`src/rtl/vga_sync_rx.sv`:
```
// VGA timing receiver: recovers pixel coordinates and data-enable from hsync/vsync,
// checks line/frame lengths against nominal timing and declares lock after clean frames.
module vga_sync_rx #(
  parameter int H_SYNC      = 96,
  parameter int H_BP        = 48,
  parameter int H_ACTIVE    = 640,
  parameter int H_TOTAL     = 800,
  parameter int V_SYNC      = 2,
  parameter int V_BP        = 33,
  parameter int V_ACTIVE    = 480,
  parameter int V_TOTAL     = 525,
  parameter int LOCK_FRAMES = 2
) (
  input  logic        clk,
  input  logic        rst,
  input  logic        hsync,
  input  logic        vsync,
  input  logic [11:0] pix_in,
  output logic [9:0]  h_addr,
  output logic [9:0]  v_addr,
  output logic        de,
  output logic [11:0] pix_out,
  output logic        frame_start,
  output logic        locked,
  output logic        err_line,
  output logic        err_frame
);

  localparam logic [9:0] H_FIRST = 10'(H_SYNC + H_BP);
  localparam logic [9:0] H_LAST  = 10'(H_SYNC + H_BP + H_ACTIVE - 1);
  localparam logic [9:0] V_FIRST = 10'(V_SYNC + V_BP);
  localparam logic [9:0] V_LAST  = 10'(V_SYNC + V_BP + V_ACTIVE - 1);
  localparam logic [9:0] H_END   = 10'(H_TOTAL - 1);
  localparam logic [9:0] V_END   = 10'(V_TOTAL - 1);
  localparam logic [9:0] SAT     = 10'h3ff;
  localparam int         GFW     = $clog2(LOCK_FRAMES + 1);

  typedef enum logic [1:0] {UNLOCKED, TRAINING, LOCKED} state_t;

  state_t           state_q, state_d;
  logic             hs_q, hs_d, vs_q, vs_d;
  logic [9:0]       pos_q, pos_d, line_q, line_d;
  logic             h_seen_q, h_seen_d, v_seen_q, v_seen_d, vpend_q, vpend_d;
  logic [GFW-1:0]   gf_q, gf_d;
  logic [9:0]       h_addr_q, h_addr_d, v_addr_q, v_addr_d;
  logic             de_q, de_d, fs_q, fs_d, locked_q, locked_d;
  logic             err_line_q, err_line_d, err_frame_q, err_frame_d;
  logic [11:0]      pix_q, pix_d;
  logic             hfall, vfall, qual, timeout, frame_done, err_any;

  always_comb begin
    hs_d  = hsync;
    vs_d  = vsync;
    hfall = hs_q & ~hsync;
    vfall = vs_q & ~vsync;
    qual  = hfall & (vpend_q | vfall);

    pos_d    = hfall ? 10'd0 : ((pos_q == SAT) ? pos_q : pos_q + 10'd1);
    // Timeout fires on the single cycle pos first lands on 1023; clearing h_seen
    // keeps the following hfall from reporting a second error.
    timeout  = h_seen_q & ~hfall & (pos_q == SAT - 10'd1);
    h_seen_d = hfall | (h_seen_q & ~timeout);
    err_line_d = (hfall & h_seen_q & (pos_q != H_END)) | timeout;

    line_d      = qual ? 10'd0 : ((hfall && line_q != SAT) ? line_q + 10'd1 : line_q);
    v_seen_d    = v_seen_q | qual;
    vpend_d     = ~qual & (vpend_q | vfall);
    frame_done  = qual & v_seen_q;
    err_frame_d = frame_done & (line_q != V_END);
    err_any     = err_line_d | err_frame_d;

    state_d = state_q;
    gf_d    = gf_q;
    unique case (state_q)
      UNLOCKED: if (vfall) begin
        state_d = TRAINING;
        gf_d    = '0;
      end
      TRAINING: if (err_any) begin
        state_d = UNLOCKED;
      end else if (frame_done) begin
        gf_d = gf_q + GFW'(1);
        if (gf_d == GFW'(LOCK_FRAMES)) state_d = LOCKED;
      end
      LOCKED: if (err_any) state_d = UNLOCKED;
      default: state_d = UNLOCKED;
    endcase

    // Next-state lock gates de so an error drops de on its own output cycle.
    locked_d = (state_d == LOCKED);
    de_d     = h_seen_d & v_seen_d & locked_d &
               (pos_d >= H_FIRST) & (pos_d <= H_LAST) &
               (line_d >= V_FIRST) & (line_d <= V_LAST);
    h_addr_d = de_d ? pos_d - H_FIRST : 10'd0;
    v_addr_d = de_d ? line_d - V_FIRST : 10'd0;
    fs_d     = qual;
    pix_d    = pix_in;
  end

  always_ff @(posedge clk) begin
    if (rst) begin
      state_q     <= UNLOCKED;
      hs_q        <= 1'b1;
      vs_q        <= 1'b1;
      pos_q       <= '0;
      line_q      <= '0;
      h_seen_q    <= 1'b0;
      v_seen_q    <= 1'b0;
      vpend_q     <= 1'b0;
      gf_q        <= '0;
      h_addr_q    <= '0;
      v_addr_q    <= '0;
      de_q        <= 1'b0;
      fs_q        <= 1'b0;
      locked_q    <= 1'b0;
      err_line_q  <= 1'b0;
      err_frame_q <= 1'b0;
      pix_q       <= '0;
    end else begin
      state_q     <= state_d;
      hs_q        <= hs_d;
      vs_q        <= vs_d;
      pos_q       <= pos_d;
      line_q      <= line_d;
      h_seen_q    <= h_seen_d;
      v_seen_q    <= v_seen_d;
      vpend_q     <= vpend_d;
      gf_q        <= gf_d;
      h_addr_q    <= h_addr_d;
      v_addr_q    <= v_addr_d;
      de_q        <= de_d;
      fs_q        <= fs_d;
      locked_q    <= locked_d;
      err_line_q  <= err_line_d;
      err_frame_q <= err_frame_d;
      pix_q       <= pix_d;
    end
  end

  assign h_addr      = h_addr_q;
  assign v_addr      = v_addr_q;
  assign de          = de_q;
  assign pix_out     = pix_q;
  assign frame_start = fs_q;
  assign locked      = locked_q;
  assign err_line    = err_line_q;
  assign err_frame   = err_frame_q;

endmodule

```
`config.mk`:
```
export PLATFORM = ihp-sg13g2
export DESIGN_NAME = vga_sync_rx
export DESIGN_NICKNAME = d
export VERILOG_FILES = /design/src/rtl/vga_sync_rx.sv
export SDC_FILE = /design/constraint.sdc
export NUM_CORES = 1
export LEC_CHECK = 0
export ABC_CLOCK_PERIOD_IN_PS = 1580
export BUFFER_PORTS_ARGS = -buffer_cell sg13g2_buf_2
export CELL_PAD_IN_SITES_DETAIL_PLACEMENT = 0
export CELL_PAD_IN_SITES_GLOBAL_PLACEMENT = 2
export CORE_ASPECT_RATIO = 2
export CORE_MARGIN = 30
export CORE_UTILIZATION = 38
export CTS_CLUSTER_SIZE = 5
export DETAILED_ROUTE_END_ITERATION = 8
export GPL_TIMING_DRIVEN = 0
export PLACE_DENSITY = 0.91
export SETUP_SLACK_MARGIN = 0.2
export SYNTH_ARGS = -nofsm -noshare
export SYNTH_HDL_FRONTEND = slang
export SYNTH_SLANG_ARGS = --single-unit
```
`constraint.sdc`:
```
create_clock -name clk -period 1.58 [get_ports clk]
set_input_delay 0.079 -clock clk [delete_from_list [all_inputs] [get_ports clk]]
set_output_delay 0.079 -clock clk [all_outputs]
set_load 0.02 [all_outputs]
```
* After elaboration in Yosys (flattened, before gate mapping)
Cells that the tools add are included. W data, S select, Z words.
Word-level totals: bits of input ports 16, memories 0, output and inout port bits 37, register bits after elaboration 66, latch bits 0, memory bits (writable) 0, bits in read-only memories 0, word-level logic and storage cells 85
Cells by class: equal/unequal tests 12, multipliers 0, muxes and demuxes 14, shift-type cells 0, add/subtract/negate cells 5, bitwise gates (word level) 28, reductions and logical operators 5, order comparisons 4, divide/modulo/power cells 0
Operators by type and width (number):
- $mux W10 | 4
- $ne A10 B10 Y1 const B | 3
- $add A10 B1 Y10 const B | 2
- $eq A10 B10 Y1 const B | 2
- $le A10 B10 Y1 const B | 2
- $and A1 B1 Y1 | 17
- $mux W2 | 8
- $ge A10 B6 Y1 const B | 1
- $ge A10 B8 Y1 const B | 1
- $sub A10 B6 Y10 const B | 1
- $sub A10 B8 Y10 const B | 1
- $eq A2 B2 Y1 const B | 3
- $ne A2 B2 Y1 const B | 3
- $not A1 Y1 | 6
- $pmux W2 S3 | 1
- $or A1 B1 Y1 | 5
- $pmux W2 S2 | 1
- $reduce_and A4 Y1 | 1
- $add A2 B1 Y2 const B | 1
- $eq A2 B1 Y1 const B | 1
- $logic_not A2 Y1 | 1
- $reduce_bool A2 Y1 | 1
- $reduce_or A2 Y1 | 1
- $logic_and A1 B1 Y1 | 1

* Longest topological paths before layout
Gate-level depths: netlist of run 1.
depth in word-level cells 17, depth in mapped cells 9, gate-level depth less buffers 6

* Worst setup path after synthesis of run 1
No wires, ideal clock.
path type register -> register, start reg line_q[1], end reg v_addr_q[1], in the netlist v_addr[1], stages on the path, launching flop included 10, library setup time 120 ps, arrival time 1324 ps, path slack 136 ps, required time 1460 ps, period minus slack after synthesis 1444 ps, buffers on the path 3, cells stage by stage dfrbpq_1 buf_8 nand4_1 buf_2 or4_1 and3_1 or3_1 a221oi_1 buf_2 and4_1
Between the ends: cells in the longest elaborated chain, start to end 13, elaborated cells on any way between the ends 22, classes of those cells 2 x add/sub; 2 x order compare; 3 x eq/ne; 5 x mux; 8 x bitwise; 2 x reduce/logical
Ends and longest elaborated chain:
- start: declaration | RTL line 42 | logic [9:0] pos_q, pos_d, line_q, line_d;
- start signal: assignment | RTL line 124 | line_q <= line_d;
- branches (longest 13 deep; another with $add A10 B1 Y10)
- end signal: assignment | RTL line 130 | v_addr_q <= v_addr_d;
- end: declaration | RTL line 45 | logic [9:0] h_addr_q, h_addr_d, v_addr_q, v_addr_d;
Parallel ways; which one is timed is not known. A chain may end at the register's enable or synchronous reset.

* Final worst setup path of run 1
start reg line_q[6], end reg v_addr_q[8], in the netlist v_addr[8]
The elaborated chain is that of the path after synthesis.

==> reports/metrics.yaml, run 1 <==
area_delta_synth_final_pct: 48.6
syn_inst: 317
vias: 2824
synth_compound_area_share_pct: 7.48
grt_max_degree: 17
rsz0062_at_grt: "true"
antenna_found_initial: 0
core_mm2: 0.0145
cts_inserted_buffers: 17
power_w: 0.00460
fillers: 798
synth_top_cell_area_share_pct: 56.6
tightest_slew_ns: 0.304
muxShareOfSynthArea_pct: 1.61
taps: 0
fin_crit_ns: 1.58
yosys.area.top_type: "dfrbpq_1"
nNetsFinal: 531
ios: 53
path_max_fanout: 8
reg2reg_depth: 10
endpoint_kind: "flop"
clkTransAtPathRegs_ns: 0.03
fin_util_pct: 57.5
seq_area_mm2: 0.00320
critical_path_required_ns: 1.74
initialDrtViolationCount: 121
r2r_slack_ns: 0.003
cts_tree: "done"
gp_routability_congestion: 0.524
clk_latency_ns: 0.30
antennaDiodeCount: 0
synth-xor-area-share_pct: 2.84
final-setup-viol-count: 0
multi_input_area_mm2: 0.00237
fin_cells: 528
drv_fanout: 1
placed_cells: 444
regToRegStartpoint: "line_q[6]$_SDFF_PP0_"
port_buffers: 52
overflow: 0
root_buffer: "buf_8"
drv_slew: 0
leakagePower_nw: 443
synthSimpleGateAreaFrac_pct: 28.1
wl_um: 12300
final_cell_mix: "65 x tiehi, 61 x buf_2, 55 x dfrbpq_1, 38 x buf_1"
slew_headroom_pct: 87.9
synth_comb_area_leader: "simple AND/OR/NAND/NOR gates"
layout-drive-gt1-share_pct: 22.3
peakVddDrop_v: 0.00519
skew_ns: 0.00918
initial_core_util_pct: 38.7
fmax_mhz: 634
min_to: "line_q[5]$_SDFF_PP0_"
synth.area.top_cells: "dfrbpq_1 57%, a21oi_1 4.0%, nor2_1 3.7%, and2_1 3.1%, nor3_1 3.1%"
timing.rr.end: "v_addr[8]$_SDFF_PP0_"
final_area_mm2: 0.00836
die_x_um: 146
viasPerCell: 5.35
hp-start: "rst"
ys.flop_type: "dfrbpq_1"
cp-start-kind: "flop"
die-area_mm2: 0.0339
ys_seq_area_share_pct: 56.6
setup.worst_path.class: "flop to flop"
hold_viol_final: 0
drtAntennaViolNets: 0
holdWs_ns: 0.0484
cts_sinks: 65
hpwl_um: 9110
min_period_over_period_pct: 99.8
post_drt_wl_per_cell_um: 23.2
syn_area_per_cell_um2: 17.7
die_h_um: 232
num_rows: 45
htree_levels: 4
synthesis.area_mm2: 0.00562
grt_pass1_wl_um: 18700
drt_first_pass_iters: 4
min_delay_path_depth: 3
yosys_warnings: 1
violations: "max-fanout violations"
outcome: "complete, but fails checks"
synth_cell_type_count: 30
grt_pass1_vias: 2780
synth_seq_cells: 65
final_common_cell: "tiehi"
hold_class: "input port to flop"
arrival_ns: 1.74
track_usage_pct: 5.10
clk_path_buf_depth: 2
power.density_mw_per_mm2: 550
drc: 0
maxCapViolCount: 0
dpl-instance-area_mm2: 0.00664
==> synthesized netlist by cell type (9+ instances only) <==
cell type and count:
nand4_1 10, and4_1 9, nor2b_1 18, and2_1 19
nand2_1 17, nor2_1 29, nor3_1 19, nand3_1 10
o21ai_1 9, dfrbpq_1 65, a21oi_1 25, inv_1 10
nand2b_1 10
==> flip-flops by register name, indices dropped and copies added, names as in the netlist <==
signal and flops:
vs_q 1, pix_out 12, h_seen_q 1, vpend_q 1, err_frame 1, err_line 1
de 1, v_seen_q 1, h_addr 10, frame_start 1, v_addr 10, state_q 2
gf_q 2, pos_q 10, hs_q 1, line_q 10
==> layout make-up <==
type,count,area share [%]
tie cells,66,5.73
plain buffers,13,2.02
clock buffers,17,8.97
inverters,10,0.651
flip-flops and latches,65,38.3
clock inverters,15,0.977
repair buffers,115,15.0
multi-input cells,227,28.4
==> stage by stage <==
stage                     setup TNS (ns)  setup slack (ns)
final                                  0           0.00250
after global routing               -1.67            -0.136
after CTS                              0            0.0191
after detailed placement           -7.20            -0.445
after global placement             -4.32            -0.272
after floorplan                        0             0.149
==> power by group <==
part / switching (W) / internal [W]
combinational: 0.0000982 / 0.0000865
clock: 0.000597 / 0.00154
sequential: 0.0000124 / 0.00226
==> cell families (layout without fill, tap and decap cells) <==
kind of cell    Yosys count  in the layout
flops                    65             65
xor+xnor                 11             11
other cells               2             66
mux                       5              5
buf+inv                  23            170
simple gates            168            168
compound gates           43             43
==> critical path: stages (launching register included) <==
cell and delay, ns:
dfrbpq_2 0.19, buf_8 0.08, buf_8 0.07, nor3_2 0.11
nand4_1 0.23, nand2b_1 0.11, nand4_1 0.16, a221oi_1 0.14
buf_2 0.13, buf_8 0.08, and4_1 0.15
==> worst max-delay path by stage <==
stage                          from                    to  slack, ns  cells after the start
4_1_cts        line_q[6]$_SDFF_PP0_  v_addr[8]$_SDFF_PP0_       0.02                     10
6_report       line_q[6]$_SDFF_PP0_  v_addr[8]$_SDFF_PP0_      0.003                     10
3_5_place_dp   line_q[6]$_SDFF_PP0_  v_addr[8]$_SDFF_PP0_      -0.44                     10
3_3_place_gp   line_q[6]$_SDFF_PP0_  v_addr[8]$_SDFF_PP0_      -0.27                      8
2_1_floorplan  line_q[1]$_SDFF_PP0_  v_addr[1]$_SDFF_PP0_       0.15                      9
5_1_grt        line_q[6]$_SDFF_PP0_  v_addr[8]$_SDFF_PP0_      -0.14                     10
==> routing by layer <==
layer   global-route usage (%)  vias to the layer above  wire (um)
Metal5                       0                        -          0
Metal4                   0.620                        0        832
Metal3                    7.09                      100       4830
Metal2                    13.5                     1225       6590
Metal1                       -                     1499          -
==> what timing repair did <==
action	in CTS	in global routing
setup buffers	31	4
pin swaps	20	6
hold buffers	16	0
endpoints found under the setup margin	25	27
hold endpoints to repair	15	0
resized for setup	46	15
gates cloned	0	0
Note: power is estimated with default switching activity, not from simulation.
==> run 2: changes to the inputs <==
--- a/config.mk
+++ b/config.mk
@@ -17,4 +17,5 @@
 export GPL_TIMING_DRIVEN = 0
 export PLACE_DENSITY = 0.91
+export RECOVER_POWER = 25
 export SETUP_SLACK_MARGIN = 0.2
 export SYNTH_ARGS = -nofsm -noshare
==> constraint.sdc (replaced) <==
create_clock -name clk -period 1.58 [get_ports clk]
set_input_delay 0.158 -clock clk [delete_from_list [all_inputs] [get_ports clk]]
set_output_delay 0.158 -clock clk [all_outputs]
set_load 0.02 [all_outputs]
==> reports/metrics.yaml, run 2 (synthesis results as in run 1) <==
outcome: "complete, but fails checks"  # unchanged
violations: "max-fanout violations"  # unchanged
largest_reg_flops: 12  # unchanged
seq_area_mm2: 0.00320  # unchanged
layout-drive-gt1-share_pct: 21.5  # was 22.3%
tightest_slew_ns: 0.299  # was 0.304 ns
die-area_mm2: 0.0339  # unchanged
drv_slew: 0  # unchanged
p_comb_share_pct: 3.8  # was 4.0%
final_cell_mix: "65 x tiehi, 55 x buf_2, 55 x dfrbpq_1, 44 x buf_1"  # was 65 x tiehi, 61 x buf_2, 55 x dfrbpq_1, 38 x buf_1
drc: 0  # unchanged
critPathMostFrequentCell: "buf_8"  # unchanged
dpl-instance-area_mm2: 0.00664  # unchanged
cts_tree: "done"  # unchanged
min_delay_path_depth: 2  # was 3
worst-path-buf-inv: 4  # unchanged
cts_sinks: 65  # unchanged
multi_input_area_mm2: 0.00237  # unchanged
clk_path_buf_depth: 2  # unchanged
setup.worst_path.class: "flop to flop"  # unchanged
root_buffer: "buf_8"  # unchanged
overflow: 0  # unchanged
final_common_cell: "tiehi"  # unchanged
ios: 53  # unchanged
p_clk_share_pct: 46.6  # was 46.5%
fin_util_pct: 56.8  # was 57.5%
core_mm2: 0.0145  # unchanged
vias: 2789  # was 2824
nNetsFinal: 525  # was 531
initial_core_util_pct: 38.7  # unchanged
antennaDiodeCount: 0  # unchanged
cp.depth: 10  # unchanged
hpwl_um: 9110  # unchanged
wl_um: 12300  # unchanged
peakVddDrop_v: 0.00477  # was 0.00519 V
cpMaxStageDelayCell: "nand4_1"  # unchanged
path_max_fanout: 8  # unchanged
maxCapViolCount: 0  # unchanged
grt_pass1_vias: 2742  # was 2780
crit_family: "simple AND/OR/NAND/NOR gates"  # unchanged
clk_latency_ns: 0.30  # about the same
cp_slowest_stage_delay_ns: 0.24  # was 0.23 ns
drt_first_pass_iters: 4  # unchanged
grt_max_degree: 17  # unchanged
reg2reg_depth: 10  # unchanged
p_int_w: 0.00388  # was 0.00389 W
clkTransAtPathRegs_ns: 0.03  # about the same
slew_headroom_pct: 88.1  # was 87.9%
netSwitchingFraction_pct: 15.4  # about the same
die_h_um: 232  # unchanged
track_usage_pct: 5.08  # was 5.10%
num_rows: 45  # unchanged
critical_path_required_ns: 1.75  # was 1.74 ns
fillers: 812  # was 798
final-setup-viol-count: 0  # unchanged
post_drt_wl_per_cell_um: 23.5  # was 23.2 um
power_w: 0.00459  # was 0.00460 W
cp-start-kind: "flop"  # unchanged
gp_routability_congestion: 0.524  # unchanged
hold_viol_final: 0  # unchanged
antenna_found_initial: 0  # unchanged
initialDrtViolationCount: 124  # was 121
power.density_mw_per_mm2: 556  # was 550 mW/mm2
taps: 0  # unchanged
power.net_switching_w: 0.000707  # was 0.000708 W
cts_inserted_buffers: 17  # unchanged
rsz0062_at_grt: "true"  # unchanged
hold_class: "input port to flop"  # unchanged
p_seq_share_pct: 49.6  # was 49.5%
fin_crit_ns: 1.57  # was 1.58 ns
die_x_um: 146  # unchanged
skew_ns: 0.0109  # was 0.00918 ns
endpoint_kind: "flop"  # unchanged
arrival_ns: 1.74  # about the same
min_period_over_period_pct: 99.6  # was 99.8%
crit_chain: "buf_8 -> buf_8 -> nor3_2 -> nand4_1 -> nand2b_1 -> nand4_1 -> a221oi_1 -> buf_2 -> buf_8 -> and4_1"  # unchanged
leakagePower_nw: 446  # was 443 nW
grt_pass1_wl_um: 18600  # was 18700 um
htree_levels: 4  # unchanged
drv_fanout: 1  # unchanged
port_buffers: 52  # unchanged
fmax_mhz: 635  # was 634 MHz
drtAntennaViolNets: 0  # unchanged
viasPerCell: 5.34  # was 5.35
area_delta_synth_final_pct: 46.6  # was 48.6%
final_area_mm2: 0.00825  # was 0.00836 mm2
## run 2: worst reg2reg max path, delay by kind of cell, from the launching register on
family | cells | stage delay [ns]
buffers and inverters | 4 | 0.36
AND/OR/NAND/NOR | 5 | 0.76
AO/OA/AOI/OAI | 1 | 0.14
flip-flops | 1 | 0.19
## run 2: worst paths after layout
path                                  to                  from  slack (ns)
setup / recovery    v_addr[8]$_SDFF_PP0_  line_q[6]$_SDFF_PP0_       0.006
hold / removal    pix_out[10]$_SDFF_PP0_            pix_in[10]        0.02
setup reg to reg    v_addr[8]$_SDFF_PP0_  line_q[6]$_SDFF_PP0_       0.006
hold reg to reg      v_seen_q$_SDFF_PP0_   v_seen_q$_SDFF_PP0_        0.32
## run 2: area by class of cell
cell class              instances  area share [%]
inverters                      10           0.660
repair buffers                109            13.8
clock buffers                  17            9.08
tie cells                      66            5.81
multi-input cells             227            28.8
clock inverters                15           0.990
flip-flops and latches         65            38.8
plain buffers                  13            2.05
## run 2: power by group through the flow
stage	Combinational [W]	Sequential, W	Clock [W]
final	0.000174	0.00228	0.00214
after global routing	0.000193	0.00228	0.00224
after CTS	0.000166	0.00227	0.00219
after detailed placement	0.000141	0.00229	0
after global placement	0.000136	0.00229	0
after floorplan	0.0000770	0.00230	0
## run 2: what timing repair did
| item | in CTS | in global routing |
|---|---|---|
| setup endpoints to repair | 25 | 27 |
| pin swaps | 20 | 6 |
| resized for setup | 46 | 15 |
| hold buffers | 8 | 2 |
| setup buffers | 31 | 4 |
| hold endpoints to repair | 8 | 2 |
| gates cloned | 0 | 0 |
## run 2: routing by layer
layer,global-route usage (%),vias to the layer above,wire (um)
Metal1,-,1487,-
Metal2,13.4,1209,6690
Metal3,7.05,93,4810
Metal4,0.620,0,764
Metal5,0,-,0
## run 2: stage by stage
stage | cells | setup TNS, ns | hold slack, ns | setup WS [ns]
finish | 522 | 0 | 0.0235 | 0.00575
detailed placement | 444 | -7.20 | 0.309 | -0.445
CTS | 515 | 0 | 0.00196 | 0.0191
global route | 522 | -1.68 | 0.00452 | -0.136
floorplan | 381 | 0 | 0.216 | 0.149
global placement | 433 | -4.32 | 0.311 | -0.272
==> run 3: changes to the inputs <==
Settings changed: CORE_ASPECT_RATIO 2 to unset, HOLD_SLACK_MARGIN set to 0.15.
==> reports/metrics.yaml, run 3 (synthesis results as in run 1) <==
gp_routability_congestion: 0.483  # was 0.524
grt_pass1_vias: 2717  # was 2742
die_x_um: 182  # was 146 um
power.density_mw_per_mm2: 472  # was 556 mW/mm2
hpwl_um: 8320  # was 9110 um
slew_headroom_pct: 88.7  # was 88.1%
overflow: 0  # unchanged
cp-start-kind: "flop"  # unchanged
final_common_cell: "tiehi"  # unchanged
peakVddDrop_v: 0.00559  # was 0.00477 V
path_max_fanout: 8  # unchanged
drv_fanout: 1  # unchanged
clk_path_buf_depth: 2  # unchanged
drv_slew: 0  # unchanged
area_delta_synth_final_pct: 41.0  # was 46.6%
largest_reg_flops: 12  # unchanged
metal4_length_um: 270  # was 764 um
die_h_um: 182  # was 232 um
num_rows: 32  # was 45
grt_max_degree: 17  # unchanged
clkTransAtPathRegs_ns: 0.03  # about the same
use_metal4_pct: 0  # was 0.620%
endpoint_kind: "flop"  # unchanged
setup.worst_path.class: "flop to flop"  # unchanged
violations: "max-fanout violations"  # unchanged
vias: 2741  # was 2789
initialDrtViolationCount: 114  # was 124
arrival_ns: 1.79  # was 1.74 ns
grt_use_metal2_pct: 13.5  # was 13.4%
ios: 53  # unchanged
min_period_over_period_pct: 99.8  # was 99.6%
fmax_mhz: 634  # was 635 MHz
skew_ns: 0.00997  # was 0.0109 ns
initial_core_util_pct: 38.4  # was 38.7%
leakagePower_nw: 464  # was 446 nW
wl_um: 11700  # was 12300 um
metal3_length_um: 4190  # was 4810 um
grt_pass1_wl_um: 18000  # was 18600 um
maxCapViolCount: 0  # unchanged
rsz0062_at_grt: "true"  # unchanged
drt_first_pass_iters: 4  # unchanged
nNetsFinal: 529  # was 525
root_buffer: "buf_4"  # was buf_8
antenna_found_initial: 0  # unchanged
drc: 0  # unchanged
holdWs_ns: 0.240  # was 0.0235 ns
viasPerCell: 5.21  # was 5.34
cts_sinks: 65  # unchanged
port_buffers: 52  # unchanged
drtAntennaViolNets: 0  # unchanged
critical_path_required_ns: 1.79  # was 1.75 ns
final-setup-viol-count: 0  # unchanged
core_mm2: 0.0146  # was 0.0145 mm2
final_cell_mix: "65 x tiehi, 59 x dfrbpq_1, 54 x buf_2, 41 x buf_1, 27 x nor2_1"  # was 65 x tiehi, 55 x buf_2, 55 x dfrbpq_1, 44 x buf_1
power_w: 0.00374  # was 0.00459 W
hold_class: "input port to flop"  # unchanged
metal3_usage_pct: 6.41  # was 7.05%
final_area_mm2: 0.00793  # was 0.00825 mm2
antennaDiodeCount: 0  # unchanged
cts_inserted_buffers: 17  # unchanged
dp_slack_ns: -0.399  # was -0.445 ns
layout-drive-gt1-share_pct: 20.7  # was 21.5%
track_usage_pct: 4.78  # was 5.08%
htree_levels: 4  # unchanged
cts_tree: "done"  # unchanged
fin_tns_setup_ns: 0  # unchanged
grt.busiest_layer: "Metal2"  # unchanged
taps: 0  # unchanged
tightest_slew_ns: 0.283  # was 0.299 ns
wl_metal2_um: 7260  # was 6690 um
dpl-instance-area_mm2: 0.00665  # was 0.00664 mm2
worst_slack_ns: 0.00288  # was 0.00575 ns
die-area_mm2: 0.0330  # was 0.0339 mm2
fin_crit_ns: 1.58  # was 1.57 ns
clk_latency_ns: 0.33  # was 0.30 ns
post_drt_wl_per_cell_um: 22.3  # was 23.5 um
hold_viol_final: 0  # unchanged
outcome: "complete, but fails checks"  # unchanged
## run 3: final timing paths
kind	depth (start not counted)	to	slack, ns	start
worst max register to register	10	h_addr[7]$_SDFF_PP0_	0.003	line_q[6]$_SDFF_PP0_
worst max-delay path	10	h_addr[7]$_SDFF_PP0_	0.003	line_q[6]$_SDFF_PP0_
worst min-delay path	5	line_q[1]$_SDFF_PP0_	0.24	rst
worst min register to register	1	state_q[0]$_SDFF_PP0_	0.33	state_q[1]$_SDFF_PP0_
## run 3: stage by stage
step | utilization, % | std cells
after CTS | 53.0 | 515
after global routing | 54.2 | 526
after detailed placement | 45.4 | 445
final | 54.2 | 526
after global placement | 44.8 | 433
after floorplan | - | 381
## run 3: routing by layer
layer	up-vias	share of wire (%)
Metal4	0	2.3
Metal2	1190	62
Metal1	1493	-
Metal5	-	0
Metal3	58	36
## run 3: timing repair
| action | in CTS | in global routing |
|---|---|---|
| setup buffers | 18 | 11 |
| endpoints found under the setup margin | 24 | 33 |
| endpoints found under the hold margin | 18 | 0 |
| hold buffers | 20 | 0 |
| pin swaps | 13 | 14 |
| resized for setup | 32 | 20 |
## run 3: report_power, final
part           switching (W)  total [W]  internal (W)
registers          0.0000128    0.00227       0.00226
clock network       0.000490    0.00128      0.000791
logic              0.0000980   0.000188     0.0000902
## run 3: final cells by class
type | count | area (um2)
Buffer | 13 | 129
Inverter | 10 | 54.4
Tie cell | 66 | 479
Timing Repair Buffer | 113 | 1210
Clock inverter | 15 | 81.6
Sequential cell | 65 | 3200
Multi-Input combinational cell | 227 | 2390
Clock buffer | 17 | 392
Fill cell | 833 | 6700
## run 3: critical path, stage by stage (launching register included)
cell and delay [ns]:
dfrbpq_1 0.18, buf_2 0.09, buf_8 0.08, nand4_1 0.16, nor4_2 0.20, a21oi_1 0.07
or3_1 0.15, a221oi_1 0.18, buf_2 0.14, buf_8 0.08, and4_1 0.14
